`src/rtl/bpsk_pkg.sv`:
```
// Shared constants and state encoding for the BPSK transmit scheduler.
package bpsk_pkg;

   // Legacy-compatible state encoding: IDLE / PRE / DATA.
   typedef logic [1:0] state_t;
   localparam state_t ST_IDLE = 2'd0;
   localparam state_t ST_PRE  = 2'd1;
   localparam state_t ST_DATA = 2'd2;

   localparam int unsigned DEF_WORD_W   = 16;
   localparam logic [7:0]  DEF_PREAMBLE = 8'hAA;
   localparam int unsigned PRE_LEN      = 8;

endpackage

```
`src/rtl/bpsk_rr_arbiter.sv`:
```
// Round-robin arbiter: first requester at or above ptr (with wrap) wins.
// grant is one-hot and only asserted while advance is high; idx is always valid
// for the current winner so the caller can update its pointer on a handshake.
module bpsk_rr_arbiter #(
   parameter int unsigned NUM_REQ = 2,
   localparam int unsigned IDX_W = $clog2(NUM_REQ)
) (
   input  logic [NUM_REQ-1:0] req,
   input  logic [IDX_W-1:0]   ptr,
   input  logic               advance,
   output logic [NUM_REQ-1:0] grant,
   output logic [IDX_W-1:0]   idx
);

   // Search upward from ptr, wrapping, and pick the first active request.
   always_comb begin
      logic        found;
      int unsigned k;
      grant = '0;
      idx   = '0;
      found = 1'b0;
      k     = 0;
      for (int unsigned i = 0; i < NUM_REQ; i++) begin
         k = (32'(ptr) + i) % NUM_REQ;
         if (!found && req[IDX_W'(k)]) begin
            found              = 1'b1;
            grant[IDX_W'(k)]   = advance;
            idx                = IDX_W'(k);
         end
      end
   end

endmodule

```
`src/rtl/bpsk_tx_scheduler.sv`:
```
// Transmit scheduler for the BPSK modulator: round-robin word intake and
// LSB-first serialisation, SYM_DIV clocks per symbol.
// Optional feature: define BPSK_TX_PREAMBLE_EN to prefix every word with the
// 8-symbol PREAMBLE pattern (PRE state).
module bpsk_tx_scheduler
   import bpsk_pkg::*;
#(
   parameter int unsigned WORD_W   = DEF_WORD_W,
   parameter int unsigned NUM_REQ  = 2,
   parameter int unsigned SYM_DIV  = 2,
   parameter logic [7:0]  PREAMBLE = DEF_PREAMBLE,
   localparam int unsigned IDX_W   = $clog2(NUM_REQ)
) (
   input  logic                      clk,
   input  logic                      rst,
   input  logic [NUM_REQ-1:0]        req_valid,
   input  logic [NUM_REQ*WORD_W-1:0] req_data,
   output logic [NUM_REQ-1:0]        req_ready,
   output logic                      d_bit,
   output logic                      sym_stb,
   output logic                      busy,
   output logic [IDX_W-1:0]          grant_id,
   output logic                      word_done
);

   localparam int unsigned CYC_W   = (SYM_DIV > 1) ? $clog2(SYM_DIV) : 1;
   // Bit counter must also cover the 8 preamble symbols.
   localparam int unsigned BIT_MAX = (WORD_W > PRE_LEN) ? WORD_W : PRE_LEN;
   localparam int unsigned BIT_W   = $clog2(BIT_MAX);

   state_t              state_q, state_d;
   logic [WORD_W-1:0]   shreg_q, shreg_d;
   logic [BIT_W-1:0]    bit_q, bit_d;
   logic [CYC_W-1:0]    cyc_q, cyc_d;
   logic [IDX_W-1:0]    rr_q, rr_d;
   logic [IDX_W-1:0]    gid_q, gid_d;

   logic [NUM_REQ-1:0]  grant;
   logic [IDX_W-1:0]    win_idx;
   logic [WORD_W-1:0]   win_word;
   logic                sym_last, pre_last, word_last, window, accept;

   assign sym_last  = (cyc_q == CYC_W'(SYM_DIV - 1));
   assign pre_last  = (state_q == ST_PRE) && (bit_q == BIT_W'(PRE_LEN - 1)) && sym_last;
   assign word_last = (state_q == ST_DATA) && (bit_q == BIT_W'(WORD_W - 1)) && sym_last;
   // Accept window: idle, or the very last cycle of a word so the next one follows gap-free.
   assign window    = (state_q == ST_IDLE) || word_last;
   assign accept    = |grant;

   bpsk_rr_arbiter #(
      .NUM_REQ (NUM_REQ)
   ) u_arb (
      .req     (req_valid),
      .ptr     (rr_q),
      .advance (window),
      .grant   (grant),
      .idx     (win_idx)
   );

   // Select the winning requester's word (grant is one-hot or zero).
   always_comb begin
      win_word = '0;
      for (int unsigned k = 0; k < NUM_REQ; k++) begin
         if (grant[k]) win_word = win_word | req_data[k*WORD_W +: WORD_W];
      end
   end

   // Next-state: intake on accept, otherwise symbol/bit progression.
   always_comb begin
      state_d = state_q;
      shreg_d = shreg_q;
      bit_d   = bit_q;
      cyc_d   = cyc_q;
      rr_d    = rr_q;
      gid_d   = gid_q;
      if (accept) begin
         shreg_d = win_word;
         bit_d   = '0;
         cyc_d   = '0;
         gid_d   = win_idx;
         rr_d    = (win_idx == IDX_W'(NUM_REQ - 1)) ? '0 : win_idx + 1'b1;
`ifdef BPSK_TX_PREAMBLE_EN
         state_d = ST_PRE;
`else
         state_d = ST_DATA;
`endif
      end else if (state_q != ST_IDLE) begin
         if (!sym_last) begin
            cyc_d = cyc_q + 1'b1;
         end else begin
            cyc_d = '0;
            if (pre_last) begin
               state_d = ST_DATA;
               bit_d   = '0;
            end else if (word_last) begin
               state_d = ST_IDLE;
            end else begin
               bit_d = bit_q + 1'b1;
               if (state_q == ST_DATA) shreg_d = shreg_q >> 1;
            end
         end
      end
   end

   // State registers; reset discards any word in flight.
   always_ff @(posedge clk or negedge rst) begin
      if (!rst) begin
         state_q <= ST_IDLE;
         shreg_q <= '0;
         bit_q   <= '0;
         cyc_q   <= '0;
         rr_q    <= '0;
         gid_q   <= '0;
      end else begin
         state_q <= state_d;
         shreg_q <= shreg_d;
         bit_q   <= bit_d;
         cyc_q   <= cyc_d;
         rr_q    <= rr_d;
         gid_q   <= gid_d;
      end
   end

   // Outputs decode registered state only, so they change one cycle after accept.
   always_comb begin
      d_bit = 1'b0;
      if (state_q == ST_PRE)       d_bit = PREAMBLE[bit_q[2:0]];
      else if (state_q == ST_DATA) d_bit = shreg_q[0];
   end

   assign busy      = (state_q != ST_IDLE);
   assign sym_stb   = busy && (cyc_q == '0);
   assign word_done = word_last;
   assign grant_id  = gid_q;
   assign req_ready = grant;

endmodule
```
`config.mk`:
```
export PLATFORM = ihp-sg13g2
export DESIGN_NAME = bpsk_tx_scheduler
export DESIGN_NICKNAME = d
export VERILOG_FILES = /design/src/rtl/bpsk_pkg.sv /design/src/rtl/bpsk_rr_arbiter.sv /design/src/rtl/bpsk_tx_scheduler.sv
export SDC_FILE = /design/constraint.sdc
export NUM_CORES = 1
export LEC_CHECK = 0
export ABC_CLOCK_PERIOD_IN_PS = 1050
export BUFFER_PORTS_ARGS = -buffer_cell sg13g2_buf_2
export CAP_MARGIN = 20
export CORE_MARGIN = 24
export CORE_UTILIZATION = 42
export DETAILED_ROUTE_END_ITERATION = 8
export PLACE_DENSITY_LB_ADDON = 0.08
export SLEW_MARGIN = 10
export SYNTH_ARGS = -nofsm -noshare
export SYNTH_HDL_FRONTEND = slang
export SYNTH_SLANG_ARGS = --single-unit
```
`constraint.sdc`:
```
create_clock -name clk -period 1.05 [get_ports clk]
set_clock_uncertainty 0.15 [all_clocks]
set_input_delay 0.21 -clock clk [delete_from_list [all_inputs] [get_ports clk]]
set_output_delay 0.21 -clock clk [all_outputs]
set_load 0.05 [all_outputs]
```
* Word level (Yosys, flattened, before mapping) *
Memory sizes are Yosys's and may differ from the RTL's.
Index checks and enable logic that the tools add are counted.

word-level totals
  bits in registers = 25
  ROM bits = 8
  input bits = 36
  memories kept = 1

operators by class
  muxes and demuxes = 39
  add/sub/neg operators = 4
  order comparisons = 5
  reduce and logical (&&, ||, !) cells = 20
  equality and inequality tests = 7
  bitwise logic cells = 3

memories
  memory           depth  width  rd ports  clocked after Yosys merged registers in  wr ports  RTL line                  text
  (no name shown)  8      1      1         0                                        0         bpsk_tx_scheduler.sv:127  if (state_q == ST_PRE) d_bit = PREAMBLE[bit_q[2:0]];

operators by type and width
  operator                                                   count
  two-way mux 16 bit                                         8
  two-way mux 4 bit                                          5
  two-way mux 1 bit                                          16
  bitwise OR 16 bit                                          1
  two-way mux 2 bit                                          7
  logical AND 1 bit                                          8
  nonzero test 2 bit                                         4
  AND reduction 3 bit                                        2
  AND reduction 5 bit                                        1
  adder 4 x 1 -> 4 bit (second input constant)               1
  == test 4 x 3 -> 1 bit (second input constant)             1
  == test 4 bit (second input constant)                      1
  < comparator 1 x 2 -> 1 bit (second input constant)        2
  < comparator 3 x 4 -> 1 bit (second input constant)        1
  inequality test 2 x 1 -> 1 bit (second input constant)     2
  adder 1 bit (second input constant)                        3
  inequality test 3 x 2 -> 1 bit (second input constant)     1
  nonzero test 3 bit                                         1
  AND 2 bit                                                  1
  bitwise mux 2 bit                                          1
  demux 1 bit (select 1 bit)                                 2
  == test 2 x 1 -> 1 bit (second input constant)             1
  == test 2 bit (second input constant)                      1
  greater-or-equal comparator 1 bit (second input constant)  2
  5 further kinds                                            5

* Depth between registers and ports, before layout *
Gate-level depths: netlist (run 1).

  depth in word-level cells = 12
  gate-level depth with buffers = 7
  mapped depth without buffers = 4

* Modules after synthesis *
A second synthesis (run 1) with hierarchy kept.

second synthesis, totals
  cells, all modules = 136
  area total of the unflattened synthesis = 2379.9 µm²

by module, submodules not included
  module             seq. area each (µm²)  instances  area an instance (µm²)  cells an instance
  bpsk_tx_scheduler  1175.7                1          2332.7                  131
  bpsk_rr_arbiter    0.0                   1          47.2                    5

* Worst setup path before layout (run 1) *
Ideal clock, no wire load.

  path kind = register to register
  from = reg state_q[1]
  to = reg shreg_q[10]
  clock period less this slack = 1359 ps
  arrival time = 1082 ps
  stages on the path, launching flop included = 7
  data required time = 773 ps
  library setup time = 127 ps
  setup slack = -309 ps
  cells stage by stage = dfrbpq_1 buf_4 inv_1 nor2_2 buf_2 o21ai_1 o21ai_1

on the way
  cells in the longest elaborated chain, start to end = 12
  elaborated cells between the ends (all ways) = 24

ends and longest elaborated chain
  item                            RTL line                                          text
  start: declaration              bpsk_tx_scheduler.sv:31                           state_t state_q, state_d;
  start signal: assignment        bpsk_tx_scheduler.sv:115                          state_q <= state_d;
  == test 2 bit                   bpsk_tx_scheduler.sv:45, bpsk_tx_scheduler.sv:99
  logical AND 1 bit (2 in a row)  bpsk_tx_scheduler.sv:45                           assign word_last = (state_q == ST_DATA) && (bit_q == BIT_W'(WORD_W - 1)) && sym_last;
  logical OR 1 bit                bpsk_tx_scheduler.sv:47                           assign window = (state_q == ST_IDLE) || word_last;
  AND 2 bit (no source line)      --
  two-way mux 2 bit               bpsk_rr_arbiter.sv:25                             if (!found && req[IDX_W'(k)]) begin
  bitwise mux 2 bit               bpsk_rr_arbiter.sv:27                             grant[IDX_W'(k)] = advance;
  two-way mux 2 bit               bpsk_rr_arbiter.sv:25
  two-way mux 16 bit              bpsk_tx_scheduler.sv:64                           if (grant[k]) win_word = win_word | req_data[k*WORD_W +: WORD_W];
  bitwise OR 16 bit               bpsk_tx_scheduler.sv:64
  two-way mux 16 bit              bpsk_tx_scheduler.sv:64
  two-way mux 16 bit              bpsk_tx_scheduler.sv:76                           if (accept) begin
  end signal: assignment          bpsk_tx_scheduler.sv:116                          shreg_q <= shreg_d;
  end: declaration                bpsk_tx_scheduler.sv:32                           logic [WORD_W-1:0] shreg_q, shreg_d;

Parallel ways exist; a longest one is shown, timed or not.
A chain may end at the register's enable or synchronous reset.

* Worst setup path after layout (run 1) *
  from = reg bit_q[2]
  to = out req_ready[1]

on the way
  cells in the longest elaborated chain, start to end = 8

ends and longest elaborated chain
  item                                RTL line                  text
  start: declaration                  bpsk_tx_scheduler.sv:33   logic [BIT_W-1:0] bit_q, bit_d;
  start signal: assignment            bpsk_tx_scheduler.sv:117  bit_q <= bit_d;
  == test 4 bit (*)                   bpsk_tx_scheduler.sv:45
  logical AND 1 bit (*) (2 in a row)  bpsk_tx_scheduler.sv:45
  logical OR 1 bit (*)                bpsk_tx_scheduler.sv:47
  AND 2 bit (no source line)          --
  two-way mux 2 bit                   bpsk_rr_arbiter.sv:25
  bitwise mux 2 bit                   bpsk_rr_arbiter.sv:27
  two-way mux 2 bit (*)               bpsk_rr_arbiter.sv:25
  end: declaration                    bpsk_tx_scheduler.sv:18   output logic [NUM_REQ-1:0] req_ready,

Every way passes the cells marked *; elsewhere a longest branch is shown, timed or not.

==> results of run 1 <==
-- synthesized netlist by cell type --
cell type  count  area share
buf_8          2       0.017
and3_1         2      0.0092
nor2_2         2      0.0079
and2_1         2      0.0066
a22oi_1       15       0.059
buf_4          2       0.011
a21oi_1       20       0.066
inv_1          4      0.0079
nand2_2        1      0.0040
nand2b_1       2      0.0066
buf_1          2      0.0053
dfrbpq_1      24        0.43
a21o_1         3       0.014
and4_1         1      0.0053
o21ai_1       35        0.12
nor3_1         1      0.0033
nor2b_1        1      0.0033
a21oi_2        2       0.011
xor2_1         1      0.0053
buf_2         10       0.033
or2_1          2      0.0066
nand3b_1      30        0.14
nand2_1        2      0.0053
nand3_1        5       0.016
nand4_1        2      0.0079
nor2_1         3      0.0079
-- worst min-delay path by stage --
stage	start	end	slack, ps	depth (start not counted)
2_1_floorplan	bit_q[3]$_DFFE_PN0P_	bit_q[3]$_DFFE_PN0P_	120	1
3_3_place_gp	shreg_q[14]$_DFFE_PN0P_	shreg_q[14]$_DFFE_PN0P_	130	2
3_5_place_dp	shreg_q[1]$_DFFE_PN0P_	shreg_q[1]$_DFFE_PN0P_	140	2
4_1_cts	req_data[31]	shreg_q[15]$_DFFE_PN0P_	120	4
5_1_grt	req_data[31]	shreg_q[15]$_DFFE_PN0P_	130	4
6_report	rst	grant_id$_DFFE_PN0P_	130	1
-- layer usage --
layer | routed length [um] | GRT usage | up-vias | part of all wire
Metal1 | - | - | 858 | -
Metal2 | 3800 | 0.163 | 767 | 0.53
Metal3 | 3000 | 0.0889 | 65 | 0.42
Metal4 | 415 | 0.00257 | 0 | 0.058
Metal5 | 0 | 0 | - | 0
-- logic make-up after synthesis --
family / after synthesis / synth area share
compound gates: 75 / 0.265
simple gates: 56 / 0.229
flops: 24 / 0.427
buf+inv: 20 / 0.0738
xor+xnor: 1 / 0.00527
-- flip-flops by register name, summed over array words and instances (netlist names) --
signal,cells
rr_q,1
cyc_q,1
bit_q,4
grant_id,1
state_q,1
shreg_q,16
-- critical path, stage by stage (launching register included) --
cell,delay [ps]
dfrbpq_2,190
nand4_1,150
o21ai_1,120
buf_2,110
nand3_1,120
inv_2,60
buf_8,90
-- timing repair --
action	4_1_cts	5_1_grt
resized for setup	21	10
setup buffers	7	9
pin swaps	9	11
setup endpoints to repair	29	30
-- power by group through the flow --
stage	clock network (uW)	logic (uW)	registers (uW)
floorplan	0	951	1960
global placement	0	1430	1910
detailed placement	0	1470	1920
CTS	423	1700	1900
global route	453	2010	1940
finish	414	1850	1910
-- final cells by class --
type,instances,area share
clock buffer,8,0.0241
inverter,4,0.00929
multi-input combinational,132,0.354
sequential,24,0.304
timing repair buffer,101,0.309
-- stage by stage --
stage	setup slack (ps)	util	cells	cell area, um2
6_report	-329	0.641	269	3910
5_1_grt	-431	0.641	269	3910
4_1_cts	-339	0.623	265	3800
3_5_place_dp	-291	0.576	251	3510
3_3_place_gp	-203	0.576	251	3510
2_1_floorplan	-179	-	176	2840
==> metrics.txt, run 1 <==
# TYPE chip_impl_metric gauge
chip_impl_metric{name="power_switching",unit="uW"} 1280
chip_impl_metric{name="std_cell_rows",unit=""} 20
chip_impl_metric{name="share_seq_of_total_power",unit=""} 0.458
chip_impl_metric{name="die_width",unit="um"} 129
chip_impl_info{name="hold_path.class",value="input port to asynchronous set/reset pin"} 1
chip_impl_metric{name="syn2layout_area_growth",unit="%"} 42.0
chip_impl_metric{name="syn-num-nets",unit=""} 212
chip_impl_metric{name="ctsHoldBuffers",unit=""} 0
chip_impl_metric{name="tightest_slew",unit="ps"} 167
chip_impl_metric{name="intPower",unit="uW"} 2900
chip_impl_metric{name="cts_buffer_depth",unit=""} 2
chip_impl_metric{name="irDropWorstVdd",unit="V"} 0.00759
chip_impl_info{name="root_buffer_cell",value="buf_4"} 1
chip_impl_metric{name="die_area",unit="um2"} 16600
chip_impl_info{name="status",value="complete, but fails checks"} 1
chip_impl_metric{name="pin_count",unit=""} 43
chip_impl_metric{name="portion_of_total_power_attributed_to_the_clock_network",unit=""} 0.099
chip_impl_metric{name="synthesis.instances",unit=""} 176
chip_impl_metric{name="setup_viol",unit=""} 27
chip_impl_metric{name="leakage_power",unit="uW"} 0.167
chip_impl_info{name="r2r-start",value="bit_q[2]$_DFFE_PN0P_"} 1
chip_impl_metric{name="cts_made_buffers",unit=""} 5
chip_impl_metric{name="multi_input_comb_area",unit="um2"} 1380
chip_impl_metric{name="drt-pass1-iter-count",unit=""} 4
chip_impl_info{name="timing.setup.critical_path_class",value="flip-flop to output pin"} 1
chip_impl_metric{name="placement.io_buffers",unit=""} 42
chip_impl_metric{name="timing_max_transition_violations_final",unit=""} 0
chip_impl_metric{name="fin_ws",unit="ps"} -329
chip_impl_metric{name="distinct_cells_synth",unit=""} 26
chip_impl_metric{name="power_frac_comb",unit=""} 0.443
chip_impl_info{name="cp-startpoint",value="bit_q[2]$_DFFE_PN0P_"} 1
chip_impl_metric{name="grt_pass1_vias",unit=""} 1677
chip_impl_metric{name="htree_levels",unit=""} 2
chip_impl_metric{name="grt_max_degree",unit=""} 9
chip_impl_metric{name="drcViolationCount",unit=""} 0
chip_impl_metric{name="worstRegToRegCells",unit=""} 8
chip_impl_metric{name="power.switching_fraction",unit=""} 0.306
chip_impl_info{name="cp-start-kind",value="flip-flop"} 1
chip_impl_metric{name="place_hpwl",unit="um"} 5450
chip_impl_metric{name="tritoncts_num_sinks",unit=""} 24
chip_impl_metric{name="viasPerCell",unit=""} 6.28
chip_impl_metric{name="worst_skew_late_latency",unit="ps"} 190
chip_impl_metric{name="finish.net_count",unit=""} 304
chip_impl_metric{name="via_count",unit=""} 1690
chip_impl_metric{name="core",unit="um2"} 6100
chip_impl_metric{name="timing.reg2reg.setup_slack",unit="ps"} -250
chip_impl_info{name="failed_checks",value="setup timing"} 1
chip_impl_metric{name="gr-total-overflow",unit=""} 0
chip_impl_metric{name="routed_wire_length_per_instance",unit="um"} 26.8
chip_impl_info{name="worst_setup_path_endpoint",value="req_ready[1]"} 1
chip_impl_metric{name="grt_util_all_layers",unit=""} 0.0613
chip_impl_metric{name="initial_core_util",unit=""} 0.451
chip_impl_metric{name="synth_area_per_cell",unit="um2"} 15.6
chip_impl_metric{name="yosys_register_bits",unit=""} 24
chip_impl_metric{name="drive_above_1_share",unit=""} 0.338
chip_impl_info{name="worst_r2r_endpoint",value="shreg_q[8]$_DFFE_PN0P_"} 1
chip_impl_metric{name="critical_path_required",unit="ps"} 690
chip_impl_metric{name="antenna_left",unit=""} 0
chip_impl_metric{name="syn_area",unit="um2"} 2750
chip_impl_metric{name="synth-seq-area-share",unit=""} 0.427
chip_impl_metric{name="achievable-frequency",unit="MHz"} 725
chip_impl_metric{name="global_route_wire_length_before_repair",unit="um"} 11100
chip_impl_metric{name="worstPathMaxFanout",unit=""} 3
chip_impl_metric{name="route.final.wire_length",unit="um"} 7210
chip_impl_info{name="most_frequent_standard_cell_in_the_layout_excluding_fill_and_tap_cells",value="buf_2"} 1
chip_impl_metric{name="worst_slew_margin_rel",unit=""} 0.933
chip_impl_metric{name="post-route-period-util",unit=""} 1.31
chip_impl_metric{name="power.total",unit="uW"} 4180
chip_impl_metric{name="path_clk_slew",unit="ps"} 50
chip_impl_metric{name="setup-tns-final",unit="ps"} -4730
chip_impl_info{name="rsz0062_at_grt",value="yes"} 1
chip_impl_metric{name="sequential_cell_area",unit="um2"} 1190
chip_impl_metric{name="p_per_area",unit="nW/um2"} 1070
chip_impl_metric{name="fill_cells",unit=""} 324
chip_impl_info{name="most-common-layout-cells",value="buf_2, o21ai_1, buf_1"} 1
chip_impl_metric{name="antenna_found_initial",unit=""} 0
chip_impl_metric{name="fanout_violations",unit=""} 0
chip_impl_info{name="cts_tree",value="done"} 1
chip_impl_metric{name="tapCellCount",unit=""} 0
chip_impl_metric{name="critPathArrivalTime",unit="ps"} 1020
chip_impl_info{name="worstSetupEndpointType",value="output pin"} 1
chip_impl_metric{name="synthesis.yosys.warnings",unit=""} 1
chip_impl_metric{name="timing_hold_violations_final",unit=""} 0
chip_impl_metric{name="floorplan.die.height",unit="um"} 129
chip_impl_metric{name="maxCapViolCount",unit=""} 0
chip_impl_metric{name="place_congestion",unit=""} 0.556
chip_impl_metric{name="hold-worst-slack",unit="ps"} 127
chip_impl_metric{name="first_iter_violations",unit=""} 137
chip_impl_metric{name="final_period_minus_worst_setup_slack",unit="ps"} 1380
chip_impl_metric{name="antennaDiodeCount",unit=""} 0
Power figures use the tool's default switching activity.
==> run 2: changes to the inputs <==
--- a/constraint.sdc
+++ b/constraint.sdc
@@ -3,3 +3,3 @@
 set_input_delay 0.21 -clock clk [delete_from_list [all_inputs] [get_ports clk]]
 set_output_delay 0.21 -clock clk [all_outputs]
-set_load 0.05 [all_outputs]
+set_load 0.1 [all_outputs]
==> run 2 against run 1 <==
The flow still finishes with violations (setup timing). First-iteration DRC count decreased by 1.5%. Global-route usage rose by 0.21 points. Count of clock-buffer cells in the layout stayed put. Critical path type unchanged. Largest cell class is now non-clock buffers. Largest power group is now combinational logic.
==> metrics.txt, run 2 (synthesis gave the netlist of run 1 again) <==
# TYPE chip_impl_metric gauge
chip_impl_metric{name="irDropWorstVdd",unit="V"} 0.0107
chip_impl_info{name="timing.setup.critical_path_class",value="flip-flop to output pin"} 1
chip_impl_metric{name="fin_ws",unit="ps"} -414
chip_impl_metric{name="routed_wire_length_per_instance",unit="um"} 26.6
chip_impl_info{name="status",value="complete, but fails checks"} 1
chip_impl_metric{name="die_width",unit="um"} 129
chip_impl_metric{name="final_period_minus_worst_setup_slack",unit="ps"} 1460
chip_impl_metric{name="via_count",unit=""} 1743
chip_impl_metric{name="portion_of_total_power_attributed_to_the_clock_network",unit=""} 0.093
chip_impl_metric{name="power_switching",unit="uW"} 1430
chip_impl_metric{name="initial_core_util",unit=""} 0.451
chip_impl_metric{name="syn2layout_area_growth",unit="%"} 51.2
chip_impl_info{name="worstSetupEndpointType",value="output pin"} 1
chip_impl_metric{name="worst_skew_late_latency",unit="ps"} 200
chip_impl_metric{name="tightest_slew",unit="ps"} 221
chip_impl_metric{name="worstPathMaxFanout",unit=""} 3
chip_impl_metric{name="critPathArrivalTime",unit="ps"} 1100
chip_impl_metric{name="antenna_found_initial",unit=""} 0
chip_impl_metric{name="critical_path_required",unit="ps"} 690
chip_impl_metric{name="tapCellCount",unit=""} 0
chip_impl_metric{name="pin_count",unit=""} 43
chip_impl_metric{name="finish.net_count",unit=""} 314
chip_impl_metric{name="grt_util_all_layers",unit=""} 0.0634
chip_impl_metric{name="drive_above_1_share",unit=""} 0.373
chip_impl_metric{name="path_clk_slew",unit="ps"} 50
chip_impl_info{name="hold_path.class",value="input port to asynchronous set/reset pin"} 1
chip_impl_metric{name="timing.reg2reg.setup_slack",unit="ps"} -270
chip_impl_info{name="cp-start-kind",value="flip-flop"} 1
chip_impl_metric{name="p_per_area",unit="nW/um2"} 1080
chip_impl_metric{name="largest_register_ff_count",unit=""} 16
chip_impl_info{name="top_registers",value="shreg_q (16), bit_q (4)"} 1
chip_impl_metric{name="antenna_left",unit=""} 0
chip_impl_metric{name="worst_setup_timing_slack_at_the_placement_stage",unit="ps"} -243
chip_impl_metric{name="std_cell_rows",unit=""} 20
chip_impl_metric{name="floorplan.die.height",unit="um"} 129
chip_impl_metric{name="first_iter_violations",unit=""} 135
chip_impl_metric{name="placement.io_buffers",unit=""} 42
chip_impl_metric{name="maxCapViolCount",unit=""} 0
chip_impl_metric{name="grt_max_degree",unit=""} 9
chip_impl_metric{name="grt_pass1_vias",unit=""} 1734
chip_impl_metric{name="core",unit="um2"} 6100
chip_impl_info{name="rsz0062_at_grt",value="yes"} 1
chip_impl_metric{name="cts_made_buffers",unit=""} 5
chip_impl_info{name="failed_checks",value="setup timing"} 1
chip_impl_metric{name="tritoncts_num_sinks",unit=""} 24
chip_impl_metric{name="viasPerCell",unit=""} 6.25
chip_impl_metric{name="power_frac_comb",unit=""} 0.483
chip_impl_metric{name="cts_buffer_depth",unit=""} 2
chip_impl_metric{name="leakage_power",unit="uW"} 0.160
chip_impl_metric{name="place_hpwl",unit="um"} 5590
chip_impl_metric{name="timing_max_transition_violations_final",unit=""} 0
chip_impl_metric{name="drcViolationCount",unit=""} 0
chip_impl_metric{name="worst_slew_margin_rel",unit=""} 0.912
chip_impl_metric{name="power.total",unit="uW"} 4500
chip_impl_metric{name="achievable-frequency",unit="MHz"} 683
chip_impl_metric{name="place_congestion",unit=""} 0.566
chip_impl_metric{name="fanout_violations",unit=""} 0
chip_impl_metric{name="antennaDiodeCount",unit=""} 0
chip_impl_metric{name="htree_levels",unit=""} 2
chip_impl_info{name="root_buffer_cell",value="buf_4"} 1
chip_impl_metric{name="die_area",unit="um2"} 16600
chip_impl_info{name="most-common-layout-cells",value="buf_2, buf_1, o21ai_1"} 1
chip_impl_metric{name="setup-tns-final",unit="ps"} -6440
chip_impl_info{name="cts_tree",value="done"} 1
chip_impl_metric{name="setup_viol",unit=""} 28
chip_impl_metric{name="timing_hold_violations_final",unit=""} 0
chip_impl_info{name="most_frequent_standard_cell_in_the_layout_excluding_fill_and_tap_cells",value="buf_2"} 1
chip_impl_metric{name="post-route-period-util",unit=""} 1.39
chip_impl_metric{name="share_seq_of_total_power",unit=""} 0.423
chip_impl_info{name="largest-register",value="shreg_q"} 1
chip_impl_metric{name="global_route_wire_length_before_repair",unit="um"} 11600
chip_impl_metric{name="gr-total-overflow",unit=""} 0
chip_impl_metric{name="intPower",unit="uW"} 3070
chip_impl_metric{name="route.final.wire_length",unit="um"} 7430
chip_impl_metric{name="power.switching_fraction",unit=""} 0.319
chip_impl_metric{name="drt-pass1-iter-count",unit=""} 4
chip_impl_metric{name="ctsHoldBuffers",unit=""} 0
-- run 2: cell types whose count changed in the layout (fill, tap and decap cells not counted), sizes merged --
cell  delta
buf     +10
-- run 2: final cells by class --
class                      count  area [um2]
sequential                    24        1190
fill                         290        1940
inverter                       4        32.7
timing repair buffer         111        1440
multi-input combinational    132        1410
clock buffer                   8        94.3
-- run 2: worst max-delay path: stages, from the launching register on --
cell	delay, ps
dfrbpq_2	190
nand4_1	180
o21ai_1	150
buf_2	120
nand3_1	70
buf_4	90
inv_4	30
buf_16	80
-- run 2: power groups by stage --
stage	logic, uW	registers [uW]	clock network (uW)
2_1_floorplan	1060	2000	0
3_3_place_gp	1830	1910	0
3_5_place_dp	1870	1920	0
4_1_cts	2100	1910	432
5_1_grt	2330	1930	464
6_report	2180	1910	420
-- run 2: what timing repair did --
| action | 4_1_cts | 5_1_grt |
|---|---|---|
| pin swaps | 6 | 14 |
| gates resized for setup | 22 | 8 |
| endpoints found under the setup margin | 28 | 29 |
| cloned | 0 | 0 |
| setup buffers | 13 | 5 |
-- run 2: worst paths after layout --
| path | startpoint | end | depth (start not counted) |
|---|---|---|---|
| max in group asynchronous | rst | shreg_q[11]$_DFFE_PN0P_ | 2 |
| worst max register to register | bit_q[0]$_DFFE_PN0P_ | shreg_q[13]$_DFFE_PN0P_ | 8 |
| worst min register to register | shreg_q[1]$_DFFE_PN0P_ | shreg_q[1]$_DFFE_PN0P_ | 2 |
| worst min-delay path | rst | shreg_q[5]$_DFFE_PN0P_ | 1 |
| min in group clk | req_data[15] | shreg_q[15]$_DFFE_PN0P_ | 4 |
| worst max-delay path | bit_q[0]$_DFFE_PN0P_ | req_ready[1] | 7 |
-- run 2: routing by layer --
| layer | GRT usage | routed length [um] | vias to the layer above |
|---|---|---|---|
| Metal1 | - | - | 873 |
| Metal2 | 0.167 | 4000 | 805 |
| Metal3 | 0.0944 | 3160 | 63 |
| Metal4 | 0.000570 | 257 | 2 |
| Metal5 | 0 | 13 | - |
-- run 2: per-stage QoR --
stage | util | cells | cell area (um2) | hold WS (ps)
floorplan | - | 176 | 2840 | 118
global placement | 0.609 | 252 | 3710 | 131
detailed placement | 0.610 | 253 | 3720 | 129
CTS | 0.666 | 274 | 4060 | 74.7
global route | 0.682 | 279 | 4160 | 70.4
finish | 0.682 | 279 | 4160 | 77.0
==> run 3: changes to the inputs <==
ABC_CLOCK_PERIOD_IN_PS = 1250   (was 1050)
clock period = 1.25 ns   (was 1.05 ns; I/O delays follow)
==> run 3 against run 2 <==
The flow still finishes with violations (setup timing). Worst setup slack improved by 220 ps. Die area stayed put. Final area is 14% lower. First-iteration DRC count decreased by 50%. Combinational power down 36%. Global-route usage is 0.59 points lower. Wire length shrank 9.1%. Final cell count down 11%. Critical path type unchanged. Largest cell class is now multi-input gates.
==> metrics.txt, run 3 (synthesis gave the netlist of run 1 again) <==
# TYPE chip_impl_metric gauge
chip_impl_metric{name="leakage_power",unit="uW"} 0.181
chip_impl_info{name="status",value="complete, but fails checks"} 1
chip_impl_metric{name="power_switching",unit="uW"} 1100
chip_impl_metric{name="std_cell_rows",unit=""} 20
chip_impl_info{name="rsz0062_at_grt",value="yes"} 1
chip_impl_metric{name="die_width",unit="um"} 129
chip_impl_metric{name="fanout_violations",unit=""} 0
chip_impl_metric{name="hold-worst-slack",unit="ps"} 143
chip_impl_metric{name="htree_levels",unit=""} 2
chip_impl_metric{name="grt_util_all_layers",unit=""} 0.0575
chip_impl_metric{name="initial_core_util",unit=""} 0.451
chip_impl_info{name="crit_chain",value="nand4_1 > o21ai_1 > buf_2 > nand3_1 > inv_4 > buf_16"} 1
chip_impl_metric{name="intPower",unit="uW"} 2250
chip_impl_metric{name="timing_hold_violations_final",unit=""} 0
chip_impl_metric{name="share_seq_of_total_power",unit=""} 0.478
chip_impl_info{name="hold_path.class",value="input port to asynchronous set/reset pin"} 1
chip_impl_metric{name="gr-total-overflow",unit=""} 0
chip_impl_metric{name="path_clk_slew",unit="ps"} 50
chip_impl_metric{name="placement.io_buffers",unit=""} 42
chip_impl_metric{name="route.final.wire_length",unit="um"} 6750
chip_impl_metric{name="syn2layout_area_growth",unit="%"} 30.2
chip_impl_info{name="critical_path.slowest_cell",value="dfrbpq_2"} 1
chip_impl_metric{name="core",unit="um2"} 6100
chip_impl_metric{name="routed_wire_length_per_instance",unit="um"} 27.1
chip_impl_metric{name="worst_setup_timing_slack_at_the_placement_stage",unit="ps"} -66.4
chip_impl_metric{name="p_per_area",unit="nW/um2"} 934
chip_impl_info{name="most-common-layout-cells",value="buf_2, o21ai_1, nand3b_1"} 1
chip_impl_metric{name="global_route_wire_length_before_repair",unit="um"} 10500
chip_impl_info{name="most_frequent_standard_cell_in_the_layout_excluding_fill_and_tap_cells",value="buf_2"} 1
chip_impl_metric{name="cts_buffer_depth",unit=""} 2
chip_impl_metric{name="place_hpwl",unit="um"} 5470
chip_impl_metric{name="first_iter_violations",unit=""} 68
chip_impl_metric{name="worstPathMaxFanout",unit=""} 3
chip_impl_metric{name="final_period_minus_worst_setup_slack",unit="ps"} 1440
chip_impl_info{name="cp-start-kind",value="flip-flop"} 1
chip_impl_metric{name="place_congestion",unit=""} 0.544
chip_impl_metric{name="timing.reg2reg.setup_slack",unit="ps"} -10
chip_impl_metric{name="maxCapViolCount",unit=""} 0
chip_impl_metric{name="viasPerCell",unit=""} 6.31
chip_impl_info{name="top_registers",value="shreg_q (16), bit_q (4)"} 1
chip_impl_metric{name="drt-pass1-iter-count",unit=""} 4
chip_impl_metric{name="finalCoreUtilization",unit=""} 0.588
chip_impl_metric{name="setup_viol",unit=""} 4
chip_impl_metric{name="tapCellCount",unit=""} 0
chip_impl_metric{name="largest_register_ff_count",unit=""} 16
chip_impl_metric{name="floorplan.die.height",unit="um"} 129
chip_impl_metric{name="critPathArrivalTime",unit="ps"} 1040
chip_impl_metric{name="cts_made_buffers",unit=""} 5
chip_impl_metric{name="antennaDiodeCount",unit=""} 0
chip_impl_metric{name="timing_max_transition_violations_final",unit=""} 0
chip_impl_info{name="timing.setup.critical_path_class",value="flip-flop to output pin"} 1
chip_impl_metric{name="fin_ws",unit="ps"} -190
chip_impl_metric{name="pin_count",unit=""} 43
chip_impl_metric{name="worst_skew_late_latency",unit="ps"} 200
chip_impl_metric{name="power_frac_comb",unit=""} 0.416
chip_impl_metric{name="die_area",unit="um2"} 16600
chip_impl_metric{name="via_count",unit=""} 1572
chip_impl_metric{name="portion_of_total_power_attributed_to_the_clock_network",unit=""} 0.106
chip_impl_metric{name="antenna_found_initial",unit=""} 0
chip_impl_metric{name="worst_slew_margin_rel",unit=""} 0.913
chip_impl_metric{name="timing.critical_path.slowest_cell_delay",unit="ps"} 190
chip_impl_info{name="cts_tree",value="done"} 1
chip_impl_metric{name="placed_area",unit="um2"} 3420
chip_impl_info{name="cp_top_family",value="simple AND/OR/NAND/NOR gates"} 1
chip_impl_info{name="failed_checks",value="setup timing"} 1
chip_impl_metric{name="drive_above_1_share",unit=""} 0.321
chip_impl_metric{name="antenna_left",unit=""} 0
chip_impl_metric{name="tritoncts_num_sinks",unit=""} 24
chip_impl_metric{name="irDropWorstVdd",unit="V"} 0.00796
chip_impl_metric{name="achievable-frequency",unit="MHz"} 694
chip_impl_metric{name="grt_pass1_vias",unit=""} 1654
chip_impl_metric{name="ctsHoldBuffers",unit=""} 0
chip_impl_metric{name="finish.net_count",unit=""} 284
chip_impl_metric{name="cp.buffers_inverters",unit=""} 3
chip_impl_metric{name="drcViolationCount",unit=""} 0
chip_impl_metric{name="power.switching_fraction",unit=""} 0.329
chip_impl_metric{name="post-route-period-util",unit=""} 1.15
chip_impl_info{name="largest-register",value="shreg_q"} 1
chip_impl_metric{name="grt_max_degree",unit=""} 9
chip_impl_metric{name="critical_path_required",unit="ps"} 850
chip_impl_metric{name="postLayoutCellArea",unit="um2"} 3580
chip_impl_metric{name="tightest_slew",unit="ps"} 217
chip_impl_info{name="root_buffer_cell",value="buf_4"} 1
chip_impl_info{name="worstSetupEndpointType",value="output pin"} 1
-- run 3: changes by cell type in the layout (fill, tap and decap cells not counted), sizes merged --
cell,delta
buf,-30
-- run 3: per-layer routing --
layer	global-route usage	vias to the layer above	routed length (um)
Metal5	0	-	0
Metal4	0	0	85
Metal3	0.0880	27	2960
Metal2	0.149	729	3710
Metal1	-	816	-
-- run 3: final cells by class --
type,instances,area [um2]
sequential,24,1180
multi-input combinational,132,1380
clock buffer,8,94.3
fill,345,2510
inverter,4,29.0
timing repair buffer,81,893
-- run 3: worst paths after layout --
kind / start / endpoint / cells after the start
hold / removal: rst / shreg_q[3]$_DFFE_PN0P_ / 1
setup / recovery: bit_q[2]$_DFFE_PN0P_ / req_ready[1] / 6
hold reg to reg: grant_id$_DFFE_PN0P_ / grant_id$_DFFE_PN0P_ / 2
min in group clk: grant_id$_DFFE_PN0P_ / grant_id$_DFFE_PN0P_ / 2
setup reg to reg: bit_q[2]$_DFFE_PN0P_ / shreg_q[9]$_DFFE_PN0P_ / 7
max in group asynchronous: rst / state_q[1]$_DFFE_PN0P_ / 2
-- run 3: repair_timing --
action,4_1_cts,5_1_grt
pin swaps,5,2
gates resized for setup,2,8
setup buffers,3,2
endpoints found under the setup margin,22,23
-- run 3: power groups by stage --
stage / sequential [uW] / combinational, uW / clock [uW]
after floorplan: 1680 / 854 / 0
after global placement: 1610 / 1270 / 0
after detailed placement: 1620 / 1290 / 0
after CTS: 1600 / 1330 / 360
after global routing: 1620 / 1510 / 392
final: 1600 / 1390 / 354
-- run 3: worst register-to-register path, stage by stage (launching register included) --
cell and delay [ps]:
dfrbpq_2 190, nand4_1 140, o21ai_1 120, buf_2 110
buf_1 110, buf_4 130, a22oi_1 80, o21ai_1 110
-- run 3: through the flow --
stage               TNS (ps)  std cells  total power, uW
floorplan               -204        176             2530
global placement        -313        239             2880
detailed placement      -534        239             2910
CTS                     -546        250             3290
global route           -1700        249             3520
finish                  -530        249             3350
